[config.mk]
export PLATFORM = ihp-sg13g2
export DESIGN_NAME = hazard_ctrl
export DESIGN_NICKNAME = d
export VERILOG_FILES = /design/src/rtl/riscv_pipe_pkg.sv /design/src/rtl/forward_unit.sv /design/src/rtl/hazard_ctrl.sv
export SDC_FILE = /design/constraint.sdc
export NUM_CORES = 1
export LEC_CHECK = 0
export BUFFER_PORTS_ARGS = -buffer_cell sg13g2_buf_2
export CAP_MARGIN = 20
export CORE_UTILIZATION = 43
export CTS_CLUSTER_DIAMETER = 80
export DETAILED_ROUTE_END_ITERATION = 8
export PLACE_DENSITY = 0.86
export SLEW_MARGIN = 20
export SYNTH_ARGS = -nofsm -noshare
export SYNTH_HDL_FRONTEND = slang
export SYNTH_HIERARCHICAL = 1
export SYNTH_SLANG_ARGS = --single-unit
[constraint.sdc]
create_clock -name clk -period 0.9 [get_ports clk]
set_input_delay 0.09 -clock clk [delete_from_list [all_inputs] [get_ports clk]]
set_output_delay 0.09 -clock clk [all_outputs]
set_load 0.02 [all_outputs]
[src/rtl/riscv_pipe_pkg.sv]
// Shared pipeline definitions: hazard FSM encoding, forwarding selects and
// the ResultSrc encoding that marks a load.
package riscv_pipe_pkg;

  typedef enum logic {
    ST_RUN      = 1'b0,
    ST_MEM_WAIT = 1'b1
  } hz_state_e;

  localparam logic [1:0] FWD_RF      = 2'b00;
  localparam logic [1:0] FWD_WB      = 2'b01;
  localparam logic [1:0] FWD_MEM     = 2'b10;
  localparam logic [1:0] RESULT_LOAD = 2'b01;

  // The whole pipeline freezes while a data-memory access is outstanding.
  function automatic logic mem_freeze(input hz_state_e st, input logic req, input logic ready);
    logic f;
    if (st == ST_MEM_WAIT) begin
      f = ~ready;
    end else begin
      f = req & ~ready;
    end
    return f;
  endfunction

endpackage

[src/rtl/forward_unit.sv]
// Execute-stage operand bypass selection; purely combinational, the memory
// stage result has priority over the writeback result.
module forward_unit
  import riscv_pipe_pkg::*;
#(
  parameter int REG_ADDR_WIDTH = 5
) (
  input  logic [REG_ADDR_WIDTH-1:0] rs1_E,
  input  logic [REG_ADDR_WIDTH-1:0] rs2_E,
  input  logic [REG_ADDR_WIDTH-1:0] rd_M,
  input  logic [REG_ADDR_WIDTH-1:0] rd_W,
  input  logic                      RegWrite_M,
  input  logic                      RegWrite_W,
  output logic [1:0]                ForwardA_E,
  output logic [1:0]                ForwardB_E
);

  logic m_valid_s;
  logic w_valid_s;

  assign m_valid_s = RegWrite_M & (rd_M != '0);
  assign w_valid_s = RegWrite_W & (rd_W != '0);

  // Operand A source select
  always_comb begin
    ForwardA_E = FWD_RF;
    if (m_valid_s && (rd_M == rs1_E)) begin
      ForwardA_E = FWD_MEM;
    end else if (w_valid_s && (rd_W == rs1_E)) begin
      ForwardA_E = FWD_WB;
    end else begin
      ForwardA_E = FWD_RF;
    end
  end

  // Operand B source select
  always_comb begin
    ForwardB_E = FWD_RF;
    if (m_valid_s && (rd_M == rs2_E)) begin
      ForwardB_E = FWD_MEM;
    end else if (w_valid_s && (rd_W == rs2_E)) begin
      ForwardB_E = FWD_WB;
    end else begin
      ForwardB_E = FWD_RF;
    end
  end

endmodule

[src/rtl/hazard_ctrl.sv]
// Pipeline hazard controller: load-use stall, branch flush, memory-wait freeze
// with timeout, and operand forwarding. Define HAZARD_PERF_EN for perf counters.
module hazard_ctrl
  import riscv_pipe_pkg::*;
#(
  parameter int REG_ADDR_WIDTH  = 5,
  parameter int RESULTSRC_WIDTH = 2,
  parameter int TIMEOUT_WIDTH   = 8,
  parameter int MEM_TIMEOUT     = 255
) (
  input  logic                       clk,
  input  logic                       rst_n,
  input  logic [REG_ADDR_WIDTH-1:0]  rs1_D,
  input  logic [REG_ADDR_WIDTH-1:0]  rs2_D,
  input  logic [REG_ADDR_WIDTH-1:0]  rs1_E,
  input  logic [REG_ADDR_WIDTH-1:0]  rs2_E,
  input  logic [REG_ADDR_WIDTH-1:0]  rd_E,
  input  logic [REG_ADDR_WIDTH-1:0]  rd_M,
  input  logic [REG_ADDR_WIDTH-1:0]  rd_W,
  input  logic                       RegWrite_M,
  input  logic                       RegWrite_W,
  input  logic [RESULTSRC_WIDTH-1:0] ResultSrc_E,
  input  logic                       PCSrc_E,
  input  logic                       dmem_req_M,
  input  logic                       dmem_ready,
  output logic                       Stall_F,
  output logic                       Stall_D,
  output logic                       Stall_E,
  output logic                       Stall_M,
  output logic                       Flush_D,
  output logic                       Flush_E,
  output logic [1:0]                 ForwardA_E,
  output logic [1:0]                 ForwardB_E,
  output logic                       mem_err
`ifdef HAZARD_PERF_EN
  ,
  output logic [31:0]                perf_stall_cnt,
  output logic [31:0]                perf_flush_cnt
`endif
);

  localparam logic [TIMEOUT_WIDTH-1:0]   TIMEOUT_LIM = TIMEOUT_WIDTH'(MEM_TIMEOUT);
  localparam logic [RESULTSRC_WIDTH-1:0] LOAD_ENC    = RESULTSRC_WIDTH'(RESULT_LOAD);

  hz_state_e                state_q;
  hz_state_e                state_d;
  logic [TIMEOUT_WIDTH-1:0] cnt_q;
  logic [TIMEOUT_WIDTH-1:0] cnt_d;
  logic                     mem_err_q;
  logic                     mem_err_d;
  logic                     freeze_s;
  logic                     lw_stall_s;

  assign freeze_s   = mem_freeze(state_q, dmem_req_M, dmem_ready);
  assign lw_stall_s = (ResultSrc_E == LOAD_ENC) && (rd_E != '0) &&
                      ((rd_E == rs1_D) || (rd_E == rs2_D));

  // Memory-wait FSM next state; a ready in the timeout cycle wins over the error
  always_comb begin
    state_d   = state_q;
    cnt_d     = cnt_q;
    mem_err_d = 1'b0;
    case (state_q)
      ST_RUN: begin
        if (dmem_req_M && !dmem_ready) begin
          state_d = ST_MEM_WAIT;
          cnt_d   = '0;
        end else begin
          state_d = ST_RUN;
        end
      end
      ST_MEM_WAIT: begin
        if (dmem_ready) begin
          state_d = ST_RUN;
        end else if (cnt_q == TIMEOUT_LIM) begin
          state_d   = ST_RUN;
          mem_err_d = 1'b1;
        end else begin
          cnt_d = cnt_q + TIMEOUT_WIDTH'(1);
        end
      end
      default: begin
        state_d = ST_RUN;
        cnt_d   = '0;
      end
    endcase
  end

  // FSM state, wait counter and registered error pulse
  always_ff @(posedge clk or negedge rst_n) begin
    if (!rst_n) begin
      state_q   <= ST_RUN;
      cnt_q     <= '0;
      mem_err_q <= 1'b0;
    end else begin
      state_q   <= state_d;
      cnt_q     <= cnt_d;
      mem_err_q <= mem_err_d;
    end
  end

  assign mem_err = mem_err_q;

  // Stall/flush steering: freeze overrides hazards, flush beats load-use stall
  always_comb begin
    Stall_F = 1'b0;
    Stall_D = 1'b0;
    Stall_E = 1'b0;
    Stall_M = 1'b0;
    Flush_D = 1'b0;
    Flush_E = 1'b0;
    if (freeze_s) begin
      Stall_F = 1'b1;
      Stall_D = 1'b1;
      Stall_E = 1'b1;
      Stall_M = 1'b1;
    end else if (rst_n) begin
      Stall_F = lw_stall_s & ~PCSrc_E;
      Stall_D = lw_stall_s & ~PCSrc_E;
      Flush_D = PCSrc_E;
      Flush_E = lw_stall_s | PCSrc_E;
    end else begin
      Flush_D = 1'b0;
    end
  end

  forward_unit #(
    .REG_ADDR_WIDTH(REG_ADDR_WIDTH)
  ) u_forward_unit (
    .rs1_E      (rs1_E),
    .rs2_E      (rs2_E),
    .rd_M       (rd_M),
    .rd_W       (rd_W),
    .RegWrite_M (RegWrite_M),
    .RegWrite_W (RegWrite_W),
    .ForwardA_E (ForwardA_E),
    .ForwardB_E (ForwardB_E)
  );

`ifdef HAZARD_PERF_EN
  logic [31:0] stall_cnt_q;
  logic [31:0] stall_cnt_d;
  logic [31:0] flush_cnt_q;
  logic [31:0] flush_cnt_d;
  logic        stall_hit_s;
  logic        flush_hit_s;

  // Same events as Stall_F/Flush_D but without the reset gating
  assign stall_hit_s = freeze_s | (lw_stall_s & ~PCSrc_E);
  assign flush_hit_s = ~freeze_s & PCSrc_E;

  // Saturating event counters next value
  always_comb begin
    stall_cnt_d = stall_cnt_q;
    flush_cnt_d = flush_cnt_q;
    if (stall_hit_s && (stall_cnt_q != 32'hFFFF_FFFF)) begin
      stall_cnt_d = stall_cnt_q + 32'd1;
    end else begin
      stall_cnt_d = stall_cnt_q;
    end
    if (flush_hit_s && (flush_cnt_q != 32'hFFFF_FFFF)) begin
      flush_cnt_d = flush_cnt_q + 32'd1;
    end else begin
      flush_cnt_d = flush_cnt_q;
    end
  end

  // Performance counter registers
  always_ff @(posedge clk or negedge rst_n) begin
    if (!rst_n) begin
      stall_cnt_q <= 32'd0;
      flush_cnt_q <= 32'd0;
    end else begin
      stall_cnt_q <= stall_cnt_d;
      flush_cnt_q <= flush_cnt_d;
    end
  end

  assign perf_stall_cnt = stall_cnt_q;
  assign perf_flush_cnt = flush_cnt_q;
`endif

endmodule

-- After elaboration in Yosys (flattened, before gate mapping)
Cells that the tools add are included.
W data, S select, Z words.
- output and inout bits: 11
- bits of input ports: 44
- register bits after elaboration: 10
- word-level logic and storage cells: 59
- equal/unequal tests: 11
- multiplexer cells: 23
- bitwise logic cells: 8
- add/subtract/negate cells: 1
- reductions and logical operators: 13
- operators with widths (kind ; count):
    $eq A5 B5 Y1 ; 6
    $mux W8 ; 3
    $mux W1 ; 16
    $pmux W8 S2 ; 1
    $reduce_bool A5 Y1 ; 3
    $add A8 B1 Y8 const B ; 1
    $eq A8 B8 Y1 const B ; 1
    $logic_and A1 B1 Y1 ; 7
    $ne A2 B2 Y1 const B ; 3
    $and A1 B1 Y1 ; 4
    $mux W2 ; 2
    $not A1 Y1 ; 3
    $reduce_and A3 Y1 ; 1
    $eq A2 B1 Y1 const B ; 1
    $pmux W1 S2 ; 1
    $logic_not A1 Y1 ; 1
    $logic_or A1 B1 Y1 ; 1
    $or A1 B1 Y1 ; 1

-- Depth between registers and ports, before layout
Gate-level depths: netlist of run 1.
- depth after elaboration: 6
- depth in mapped cells: 5
- depth with buffers taken out: 5

-- By module
Netlist of run 1, hierarchy kept.
- modules (own cells, without submodules) (module ; cells an instance ; sequential area each (um^2) ; area each (um^2) ; times used):
    hazard_ctrl ; 88 ; 489.9 ; 1226.5 ; 1
    forward_unit ; 34 ; 0.0 ; 431.8 ; 1

-- Worst setup path after synthesis of run 1
OpenSTA, ideal clock, no wires.
- path type: flip-flop to flip-flop
- start point: register cnt_q[0]
- end point: register cnt_q[0]
- library setup time: 0.126 ns
- slack: -0.023 ns
- cell stages (with the launch flop): 5
- period minus slack after synthesis: 0.923 ns
- required time: 0.774 ns
- data arrival time: 0.797 ns
- path buffers: 0
- cells stage by stage: dfrbpq_1 > nand4_1 > or3_1 > and2_2 > o21ai_1
- word-level cells in the longest chain between the ends: 4
- elaborated cells between the ends (all ways): 7
- those cells by class: 1 x add/sub; 2 x eq/ne; 3 x mux; 1 x reduce/logical
- ends and longest elaborated chain (what ; line ; RTL):
    from (decl) ; hazard_ctrl.sv:47 ; logic [TIMEOUT_WIDTH-1:0] cnt_q;
    from (signal assigned) ; hazard_ctrl.sv:97 ; cnt_q <= cnt_d;
    $add A8 B1 Y8 ; hazard_ctrl.sv:79 ; cnt_d = cnt_q + TIMEOUT_WIDTH'(1);
    $mux W8 ; hazard_ctrl.sv:75 ; end else if (cnt_q == TIMEOUT_LIM) begin
    $mux W8 ; hazard_ctrl.sv:73 ; if (dmem_ready) begin
    $pmux W8 S2 ; hazard_ctrl.sv:63 ; case (state_q)
Several ways; a longest one is shown, not always the timed one. The select of a mux whose other input is x is not followed.
A chain may end at the register's enable or synchronous reset.

-- Worst setup path in the final report of run 1
- start point: register state_q
- end point: output port Flush_E
- word-level cells in the longest chain between the ends: 2
- ends and longest elaborated chain (what ; line ; RTL):
    from (decl) ; hazard_ctrl.sv:45 ; hz_state_e state_q;
    from (signal assigned) ; hazard_ctrl.sv:96 ; state_q <= state_d;
    $mux W1 ; riscv_pipe_pkg.sv:18 ; if (st == ST_MEM_WAIT) begin
    $mux W1 ; hazard_ctrl.sv:112 ; if (freeze_s) begin
    to (decl) ; hazard_ctrl.sv:31 ; output logic Flush_E,
No other way between the ends.

==> flow_metrics.env, run 1 <==
export IMPL_status="finished with violations"
export IMPL_violations="negative setup slack"
export IMPL_fp_dieW_microns=97.1
export IMPL_die_h_microns=97.1
export IMPL_layout_min_cycle_time_ps=978
export IMPL_slowest_delay_ps=200
export IMPL_worstSetupEndpointType="output port"
export IMPL_grt_start_max_net_pins=9
export IMPL_synth_area_leaders="dfrbpq_1 30%, xor2_1 18%, xnor2_1 8.8%"
export IMPL_ys_types=23
export IMPL_grt_util_metal3_pct=10.2
export IMPL_final_nets=251
export IMPL_clk_latency_ps=170
export IMPL_layout_drive_gt1_share_pct=39.0
export IMPL_cp_slowest_cell="dfrbpq_2"
export IMPL_setup_slack_ps=-78.0
export IMPL_cp_max_fo=4
export IMPL_crit_buf_inv=2
export IMPL_finalCritPeriodShare_pct=109
export IMPL_drv_fanout=0
export IMPL_start_util_pct=44.6
export IMPL_wirelength_microns=5150
export IMPL_clock_sinks=10
export IMPL_metal2_usage_pct=21.2
export IMPL_setup_violations=13
export IMPL_syn_nets=166
export IMPL_wl_metal2_microns=2840
export IMPL_clock_root_buffer="buf_2"
export IMPL_row_count=16
export IMPL_metal4_usage_pct=0.159
export IMPL_tightest_slew_ps=236
export IMPL_via_per_inst=5.91
export IMPL_grt_pass1_vias=1176
export IMPL_ir_drop_v=0.00389
export IMPL_dpl_worst_slack_ps=-18.2
export IMPL_drt_wirelength_per_cell_microns=25.1
export IMPL_wl_metal3_microns=2010
export IMPL_final_antenna_net_count=0
export IMPL_hold_violations=0
export IMPL_cts_tree="done"
export IMPL_critPathRequiredTime_ps=810
export IMPL_critPathArrivalTime_ps=890
export IMPL_drcViolationCount=0
export IMPL_syn_to_final_growth_pct=55.7
export IMPL_yosysTopAreaCellShare_pct=29.5
export IMPL_antenna_found_initial=0
export IMPL_firstDrtPassIters=4
export IMPL_clockBufferDepth=2
export IMPL_antenna_cells=0
export IMPL_crit_chain="o21ai_1 -> buf_2 -> nand4_1 -> o21ai_1 -> buf_2"
export IMPL_postSynthAreaPerCell_sq_um=13.6
export IMPL_r2r_slack_ps=-40
export IMPL_fin_hold_ws_ps=127
export IMPL_n_tap_cell=0
export IMPL_ys_seq_area_share_pct=29.5
export IMPL_yosysWarnings=4
export IMPL_yosys_area_top_type="dfrbpq_1"
export IMPL_vias=1212
export IMPL_boundaryPins=55
export IMPL_min_path_type="input pin to async pin"
export IMPL_die_area_sq_um=9430
export IMPL_busiest_layer="Metal2"
export IMPL_portBuffers=54
export IMPL_final_common_cell="buf_2"
export IMPL_drv_slew=0
export IMPL_metal4_length_microns=293
export IMPL_grt_pass1_wl_microns=7650
export IMPL_p_leak_uw=0.0893
export IMPL_hpwl_microns=3940
export IMPL_synthCells=122
export IMPL_synthesis_area_sq_um=1660
export IMPL_cts_htree_levels=1
export IMPL_critPathLaunchType="flop"
export IMPL_p_per_area_nw_per_um2=475
export IMPL_slew_headroom_pct=90.6
export IMPL_finalPower_uw=1230
export IMPL_layout_common_cells="58 x buf_2, 22 x buf_1, 20 x xor2_1"
export IMPL_grt_usage_pct=7.51
export IMPL_first_iter_violations=96
export IMPL_crit_type="flop to output port"
export IMPL_core_sq_um=3720
export IMPL_max_clock_freq_ghz=1.02
export IMPL_final_util_pct=69.5
export IMPL_ys_ff_latch=10
export IMPL_skew_ps=7.04
export IMPL_overflow=0
export IMPL_cts_inserted_buffers=3
export IMPL_rsz0062_at_grt="true"
export IMPL_clk_pin_slew_worst_paths_ps=60
export IMPL_cp_top_family="buffers and inverters"
export IMPL_gp_congestion=0.577
export IMPL_drv_cap=0
==> worst paths after layout <==
kind                                              to  depth (start not counted)                 start
worst max-delay path                         Flush_E                          5     state_q$_DFF_PN0_
worst min-delay path               state_q$_DFF_PN0_                          1                 rst_n
worst max register to register  cnt_q[0]$_DFFE_PN0P_                          6     state_q$_DFF_PN0_
worst min register to register  cnt_q[6]$_DFFE_PN0P_                          2  cnt_q[6]$_DFFE_PN0P_
max in group asynchronous       cnt_q[3]$_DFFE_PN0P_                          2                 rst_n
min in group clk                cnt_q[7]$_DFFE_PN0P_                          4            dmem_req_M
==> cells in the mapped netlist <==
cell type,number
xor2_1,20
o21ai_1,11
dfrbpq_1,10
xnor2_1,10
inv_1,9
nand3_1,8
nor2_1,8
nand4_1,7
nor3_1,7
nand2_1,6
nor4_1,4
a21oi_1,3
and3_1,3
buf_1,3
a22oi_1,2
nand2b_1,2
nor2b_1,2
or4_1,2
and2_1,1
and2_2,1
inv_2,1
nand3b_1,1
or3_1,1
==> sequential cells by signal, summed over array words and instances, names as in the netlist <==
name and count:
state_q 1, cnt_q 8, mem_err 1
==> layout make-up <==
class,instances,area [sq um]
Inverter,10,59.9
Multi-Input combinational cell,99,1150
Sequential cell,10,499
Timing Repair Buffer,83,844
Fill cell,193,1130
Clock buffer,3,27.2
==> cells by family after synthesis <==
family,after synthesis,synth area share [%]
AND/OR/NAND/NOR,53,30.5
XOR/XNOR,30,26.3
AO/OA/AOI/OAI,16,8.97
buffers and inverters,13,4.70
flip-flops,10,29.5
==> stage by stage <==
stage                     TNS, ps  cells  instance area [sq um]
after detailed placement    -37.8    186                   2220
after CTS                   -76.3    197                   2400
after global routing        -1370    205                   2580
after global placement     -0.259    186                   2220
after floorplan             -38.0    122                   1660
final                        -348    205                   2580
==> repair_timing <==
action                     in CTS  in global routing
hold buffers                    0                  0
pin swaps                      11                 12
setup endpoints to repair      12                 17
setup buffers                   9                  8
cloned                          0                  0
resized for setup               9                 20
==> worst register-to-register path: cells and delay by family (launching register included) <==
| family | cells | stage delay (ps) |
|---|---|---|
| DFF | 1 | 200 |
| AOI/OAI and AO/OA | 1 | 80 |
| and+or+nand+nor | 3 | 350 |
| buffers and inverters | 2 | 180 |
==> routing by layer <==
layer,vias up,part of all wire [%]
Metal2,557,55
Metal1,594,-
Metal5,-,0
Metal4,0,5.7
Metal3,61,39
==> power breakdown <==
group	switching [uW]	total [uW]	internal, uW
logic	190	390	200
registers	16.0	677	661
clock network	93.3	160	66.4
total	299	1230	927
(Power assumes the default switching activity.)
==> run 2: changes to the inputs <==
--- a/config.mk
+++ b/config.mk
@@ -11,6 +11,7 @@
 export CTS_CLUSTER_DIAMETER = 80
 export DETAILED_ROUTE_END_ITERATION = 8
 export PLACE_DENSITY = 0.86
+export REMOVE_ABC_BUFFERS = 1
 export SLEW_MARGIN = 20
 export SYNTH_ARGS = -nofsm -noshare
 export SYNTH_HDL_FRONTEND = slang
==> constraint.sdc (replaced) <==
create_clock -name clk -period 0.82 [get_ports clk]
set_input_delay 0.082 -clock clk [delete_from_list [all_inputs] [get_ports clk]]
set_output_delay 0.082 -clock clk [all_outputs]
set_load 0.02 [all_outputs]
==> run 2 against run 1 <==
  * The flow still finishes with violations (negative setup slack)
  * Non-clock buffer count up 1
  * Via count up 5.2%
  * Sequential cell count unchanged
  * Final cell count is 0.49% higher
  * Routed wire length grew 18%
  * Largest power group unchanged
  * Clock skew decreased by 1.3 ps
==> flow_metrics.env, run 2 (synthesis results as in run 1) <==
export IMPL_status="finished with violations"
export IMPL_violations="negative setup slack"
export IMPL_die_h_microns=97.1
export IMPL_ir_drop_v=0.00587
export IMPL_syn_to_final_growth_pct=64.7
export IMPL_layout_min_cycle_time_ps=1050
export IMPL_clockBufferDepth=2
export IMPL_r2r_start="state_q$_DFF_PN0_"
export IMPL_fin_area_sq_um=2730
export IMPL_crit_top_cell="buf_2"
export IMPL_gp_congestion=0.617
export IMPL_p_leak_uw=0.0879
export IMPL_core_sq_um=3720
export IMPL_vias=1275
export IMPL_final_common_cell="buf_2"
export IMPL_p_int_uw=1040
export IMPL_regMostFlops="cnt_q"
export IMPL_pwr_share_comb_pct=34.4
export IMPL_multiInputGateArea_sq_um=1150
export IMPL_pwr_share_seq_pct=53.2
export IMPL_ff_latch_area_sq_um=492
export IMPL_drt_wirelength_per_cell_microns=29.5
export IMPL_clockPowerShare_pct=12.4
export IMPL_cts_inserted_buffers=3
export IMPL_finalPower_uw=1390
export IMPL_grt_pass1_vias=1275
export IMPL_min_path_type="input pin to async pin"
export IMPL_firstDrtPassIters=4
export IMPL_drv_slew=0
export IMPL_drcViolationCount=0
export IMPL_crit_type="flop to output port"
export IMPL_wl_metal3_microns=2510
export IMPL_hold_violations=0
export IMPL_place_area_sq_um=2300
export IMPL_fillCellCount=164
export IMPL_wirelength_microns=6070
export IMPL_layout_drive_gt1_share_pct=37.9
export IMPL_first_iter_violations=116
export IMPL_via_per_inst=6.19
export IMPL_layout_common_cells="57 x buf_2, 20 x xor2_1, 19 x buf_1"
export IMPL_clk_latency_ps=160
export IMPL_portBuffers=54
export IMPL_setup_slack_ps=-229
export IMPL_max_clock_freq_ghz=0.953
export IMPL_metal4_length_microns=563
export IMPL_cp_max_fo=3
export IMPL_netSwitchingFraction_pct=25.0
export IMPL_tightest_slew_ps=216
export IMPL_fp_dieW_microns=97.1
export IMPL_cts_tree="done"
export IMPL_slew_headroom_pct=91.4
export IMPL_n_tap_cell=0
export IMPL_final_nets=252
export IMPL_clock_sinks=10
export IMPL_row_count=16
export IMPL_hpwl_microns=4280
export IMPL_finalCritPeriodShare_pct=128
export IMPL_clk_pin_slew_worst_paths_ps=60
export IMPL_grt_pass1_wl_microns=8820
export IMPL_critPathArrivalTime_ps=970
export IMPL_largest_register_ffs=8
export IMPL_start_util_pct=44.6
export IMPL_p_per_area_nw_per_um2=508
export IMPL_r2r_slack_ps=-120
export IMPL_clock_root_buffer="buf_2"
export IMPL_cts_htree_levels=1
export IMPL_critPathLaunchType="flop"
export IMPL_rsz0062_at_grt="true"
export IMPL_critPathLaunch="state_q$_DFF_PN0_"
export IMPL_antenna_cells=0
export IMPL_die_area_sq_um=9430
export IMPL_slowest_delay_ps=200
export IMPL_p_sw_uw=346
export IMPL_critPathRequiredTime_ps=740
export IMPL_worstSetupEndpointType="output port"
export IMPL_skew_ps=5.72
export IMPL_grt_usage_pct=8.80
export IMPL_drv_fanout=0
export IMPL_antenna_found_initial=0
export IMPL_grt_start_max_net_pins=9
export IMPL_setup_violations=18
export IMPL_drv_cap=0
export IMPL_cp_slowest_cell="dfrbpq_2"
export IMPL_overflow=0
export IMPL_boundaryPins=55
export IMPL_final_antenna_net_count=0
export IMPL_crit_chain="o21ai_1 -> buf_2 -> buf_2 -> nand3_1 -> o21ai_1 -> buf_2"
export IMPL_wl_metal2_microns=3000
==> run 2: cell types whose count changed in the layout (fill, tap and decap cells not counted), sizes merged <==
cell | before | now
buf | 86 | 87
==> run 2: power groups by stage <==
stage               Combinational [uW]  Clock [uW]  Sequential [uW]
finish                             477         172              739
floorplan                          161           0              757
global placement                   347           0              747
detailed placement                 366           0              750
global route                       509         193              742
CTS                                430         174              738
==> run 2: worst max-delay path: cells and delay by family, from the launching register on <==
family / cells / cell delay (ps)
AOI/OAI and AO/OA: 2 / 180
buffers and inverters: 3 / 330
DFF: 1 / 200
and+or+nand+nor: 1 / 110
==> run 2: per-layer routing <==
layer	vias up	global-route usage, %	share of wire [%]
Metal5	-	0	0
Metal4	0	1.44	9.3
Metal3	87	12.2	41
Metal2	588	23.2	49
Metal1	600	-	-
==> run 2: through the flow <==
stage | cells | hold WS (ps) | setup TNS, ps | setup WS [ps] | utilization [%]
floorplan | 119 | 179 | -934 | -123 | -
global placement | 194 | 293 | -296 | -51.8 | 61.9
detailed placement | 194 | 302 | -988 | -107 | 61.9
CTS | 203 | 162 | -1550 | -210 | 70.7
global route | 206 | 155 | -3270 | -300 | 73.5
finish | 206 | 166 | -2120 | -229 | 73.5
==> run 2: final timing paths <==
path	endpoint	cells after the start
max	Flush_E	6
min	cnt_q[7]$_DFFE_PN0P_	1
max reg2reg	cnt_q[2]$_DFFE_PN0P_	7
min reg2reg	cnt_q[6]$_DFFE_PN0P_	2
max in group asynchronous	cnt_q[2]$_DFFE_PN0P_	2
min in group clk	cnt_q[7]$_DFFE_PN0P_	4
==> run 2: area by class of cell <==
cell class,instances,share of cell area [%]
clock buffer,3,0.997
inverter,10,2.46
multi-input combinational,99,42.1
sequential,10,18.0
timing repair buffer,84,36.5
==> run 2: repair_timing <==
item                       CTS  global route
pin swaps                   14             6
gates resized for setup     20            12
hold buffers                 0             0
setup buffers                6             3
setup endpoints to repair   19            20
==> run 3: changes to the inputs <==
--- a/config.mk
+++ b/config.mk
@@ -5,11 +5,13 @@
 export SDC_FILE = /design/constraint.sdc
 export NUM_CORES = 1
 export LEC_CHECK = 0
+export ABC_AREA = 1
 export BUFFER_PORTS_ARGS = -buffer_cell sg13g2_buf_2
 export CAP_MARGIN = 20
-export CORE_UTILIZATION = 43
+export CORE_AREA = 18 18 81 84
 export CTS_CLUSTER_DIAMETER = 80
 export DETAILED_ROUTE_END_ITERATION = 8
+export DIE_AREA = 0 0 99 102
 export PLACE_DENSITY = 0.86
 export REMOVE_ABC_BUFFERS = 1
 export SLEW_MARGIN = 20
==> constraint.sdc (replaced) <==
create_clock -name clk -period 1 [get_ports clk]
set_input_delay 0.1 -clock clk [delete_from_list [all_inputs] [get_ports clk]]
set_output_delay 0.1 -clock clk [all_outputs]
set_load 0.02 [all_outputs]
==> run 3 against run 2 <==
  * The flow now finishes without violations
  * Worst hold slack worse by 100 ps
  * Synthesized cell count up 24%
  * First-iteration DRC count is 53% lower
  * Count of clock-buffer cells in the layout unchanged
  * Worst setup slack better by 240 ps
  * Area after synthesis grew 9.3%
  * Global-route usage shrank 2.7 points
  * Non-clock buffer count decreased by 16
  * Die area is 7.1% higher
  * Register-to-register slack improved by 130 ps
  * Sequential share of layout area up 2.3 points
  * Critical path type is now flop to flop
  * Critical endpoint is now cnt_q[5]$_DFFE_PN0P_
==> flow_metrics.env, run 3 <==
export IMPL_p_leak_uw=0.108
export IMPL_fin_area_sq_um=2430
export IMPL_drv_cap=0
export IMPL_p_int_uw=742
export IMPL_drv_fanout=0
export IMPL_reg2reg_depth=9
export IMPL_clock_root_buffer="buf_2"
export IMPL_status="completed"
export IMPL_final_instance_count_excl_fill=218
export IMPL_netSwitchingFraction_pct=21.9
export IMPL_first_iter_violations=55
export IMPL_place_area_sq_um=2350
export IMPL_final_nets=264
export IMPL_rsz0062_at_grt="true"
export IMPL_cts_inserted_buffers=3
export IMPL_die_h_microns=102
export IMPL_synthCells=151
export IMPL_n_tap_cell=0
export IMPL_pwr_share_seq_pct=58.9
export IMPL_grt_pass1_vias=1125
export IMPL_firstDrtPassIters=4
export IMPL_largest_register_ffs=8
export IMPL_ys_ff_latch=10
export IMPL_worstSetupEndpointType="flop"
export IMPL_metal2_usage_pct=15.8
export IMPL_finalSetupTns_ps=0
export IMPL_layout_common_cells="60 x buf_2, 31 x nand2_1, 21 x nor2_1, 21 x xnor2_1, 15 x nand3_1"
export IMPL_yosys_top_cells_count="33 x nand2_1, 24 x nor2_1, 21 x xnor2_1"
export IMPL_fp_dieW_microns=99
export IMPL_p_sw_uw=208
export IMPL_p_per_area_nw_per_um2=392
export IMPL_drv_slew=0
export IMPL_slew_headroom_pct=90.7
export IMPL_ir_drop_v=0.00179
export IMPL_wirelength_microns=4380
export IMPL_synthesis_area_sq_um=1810
export IMPL_crit_type="flop to flop"
export IMPL_drt_wirelength_per_cell_microns=20.1
export IMPL_clock_sinks=10
export IMPL_synth_area_leaders="dfrbpq_1 27%, xnor2_1 17%, nand2_1 13%"
export IMPL_boundaryPins=55
export IMPL_vias=1087
export IMPL_overflow=0
export IMPL_skew_ps=3.39
export IMPL_metal4_usage_pct=0.188
export IMPL_clockPowerShare_pct=14.4
export IMPL_pwr_share_comb_pct=26.7
export IMPL_core_sq_um=4010
export IMPL_hold_violations=0
export IMPL_critPathArrivalTime_ps=1040
export IMPL_setup_slack_ps=15.0
export IMPL_dpl_worst_slack_ps=41.9
export IMPL_synth_main_ff_cell="dfrbpq_1"
export IMPL_clk_pin_slew_worst_paths_ps=60
export IMPL_ys_types=19
export IMPL_ys_seq_area_share_pct=27.0
export IMPL_multiInputGateArea_sq_um=1230
export IMPL_antenna_found_initial=0
export IMPL_max_clock_freq_ghz=1.02
export IMPL_finalCritPeriodShare_pct=98.5
export IMPL_grt_start_max_net_pins=9
export IMPL_synth_most_common_cell="nand2_1"
export IMPL_fin_hold_ws_ps=63.3
export IMPL_row_count=17
export IMPL_antenna_cells=0
export IMPL_cts_htree_levels=1
export IMPL_yosys_area_top_type="dfrbpq_1"
export IMPL_min_path_type="input pin to flop"
export IMPL_setup_violations=0
export IMPL_busiest_layer="Metal2"
export IMPL_grt_usage_pct=6.13
export IMPL_critPathLaunchType="flop"
export IMPL_tightest_slew_ps=234
export IMPL_gp_congestion=0.580
export IMPL_drcViolationCount=0
export IMPL_clk_latency_ps=160
export IMPL_grt_util_metal3_pct=9.22
export IMPL_grt_pass1_wl_microns=6790
export IMPL_cts_tree="done"
export IMPL_final_antenna_net_count=0
export IMPL_yosysWarnings=4
export IMPL_fillCellCount=243
export IMPL_layout_min_cycle_time_ps=985
export IMPL_via_per_inst=4.99
export IMPL_syn_to_final_growth_pct=33.8
export IMPL_critPathRequiredTime_ps=1050
export IMPL_yosysTopAreaCellShare_pct=27.0
export IMPL_dp_cells=212
export IMPL_clockBufferDepth=2
export IMPL_layout_drive_gt1_share_pct=33.5
export IMPL_die_area_sq_um=10100
export IMPL_start_util_pct=45.2
export IMPL_postSynthAreaPerCell_sq_um=12.0
export IMPL_final_common_cell="buf_2"
export IMPL_hold_depth=2
export IMPL_ff_latch_area_sq_um=494
export IMPL_cp_max_fo=3
export IMPL_portBuffers=54
export IMPL_hpwl_microns=3760
export IMPL_regMostFlops="cnt_q"
[run 3: layout make-up]
cell class | instances | area share (%)
Inverter | 14 | 3.14
Timing Repair Buffer | 68 | 24.6
Multi-Input combinational cell | 123 | 50.8
Sequential cell | 10 | 20.3
Clock buffer | 3 | 1.12
[run 3: path summary, 6_finish.rpt]
kind / from / end / slack [ps]
max reg2reg: cnt_q[2]$_DFFE_PN0P_ / cnt_q[5]$_DFFE_PN0P_ / 10
min reg2reg: cnt_q[7]$_DFFE_PN0P_ / cnt_q[7]$_DFFE_PN0P_ / 300
min in group asynchronous: rst_n / cnt_q[7]$_DFFE_PN0P_ / 130
max: cnt_q[2]$_DFFE_PN0P_ / cnt_q[5]$_DFFE_PN0P_ / 10
max in group asynchronous: rst_n / cnt_q[1]$_DFFE_PN0P_ / 570
min: dmem_ready / mem_err$_DFF_PN0_ / 60
[run 3: per-stage QoR]
| step | power (uW) | util, % |
|---|---|---|
| after floorplan | 692 | - |
| final | 951 | 60.5 |
| after global routing | 1000 | 60.5 |
| after CTS | 952 | 59.2 |
| after global placement | 812 | 58.6 |
| after detailed placement | 816 | 58.6 |
[run 3: kinds of logic after synthesis]
family | synth area share (%)
and+or+nand+nor | 40.6
DFF | 27.0
AOI/OAI and AO/OA | 2.00
buffers and inverters | 6.31
xor gates and xnor gates | 24.0
[run 3: layer usage]
metal,part of all wire [%],routed length (microns),vias up
Metal3,42,1850,18
Metal5,0,0,-
Metal4,2.8,123,0
Metal1,-,-,613
Metal2,55,2410,456
[run 3: repair_timing]
item / 4_1_cts / 5_1_grt
setup endpoints to repair: 0 / 13
hold buffers: 0 / 0
resized for setup: 0 / 9
setup buffers: 0 / 3
[run 3: critical path, stage by stage (launching register included)]
cell and delay [ps]:
dfrbpq_2 200, nand3_1 110, buf_1 110, nor2_2 60, nand3_1 150, buf_1 110, nand2_1 40, nor2_1 40
nand3_1 40, nand2_1 40
[run 3: power groups by stage]
| stage | Combinational (uW) | Clock [uW] | Sequential [uW] |
|---|---|---|---|
| 2_1_floorplan | 123 | 0 | 569 |
| 3_3_place_gp | 245 | 0 | 567 |
| 3_5_place_dp | 249 | 0 | 567 |
| 4_1_cts | 251 | 143 | 558 |
| 5_1_grt | 280 | 164 | 559 |
| 6_report | 254 | 137 | 560 |
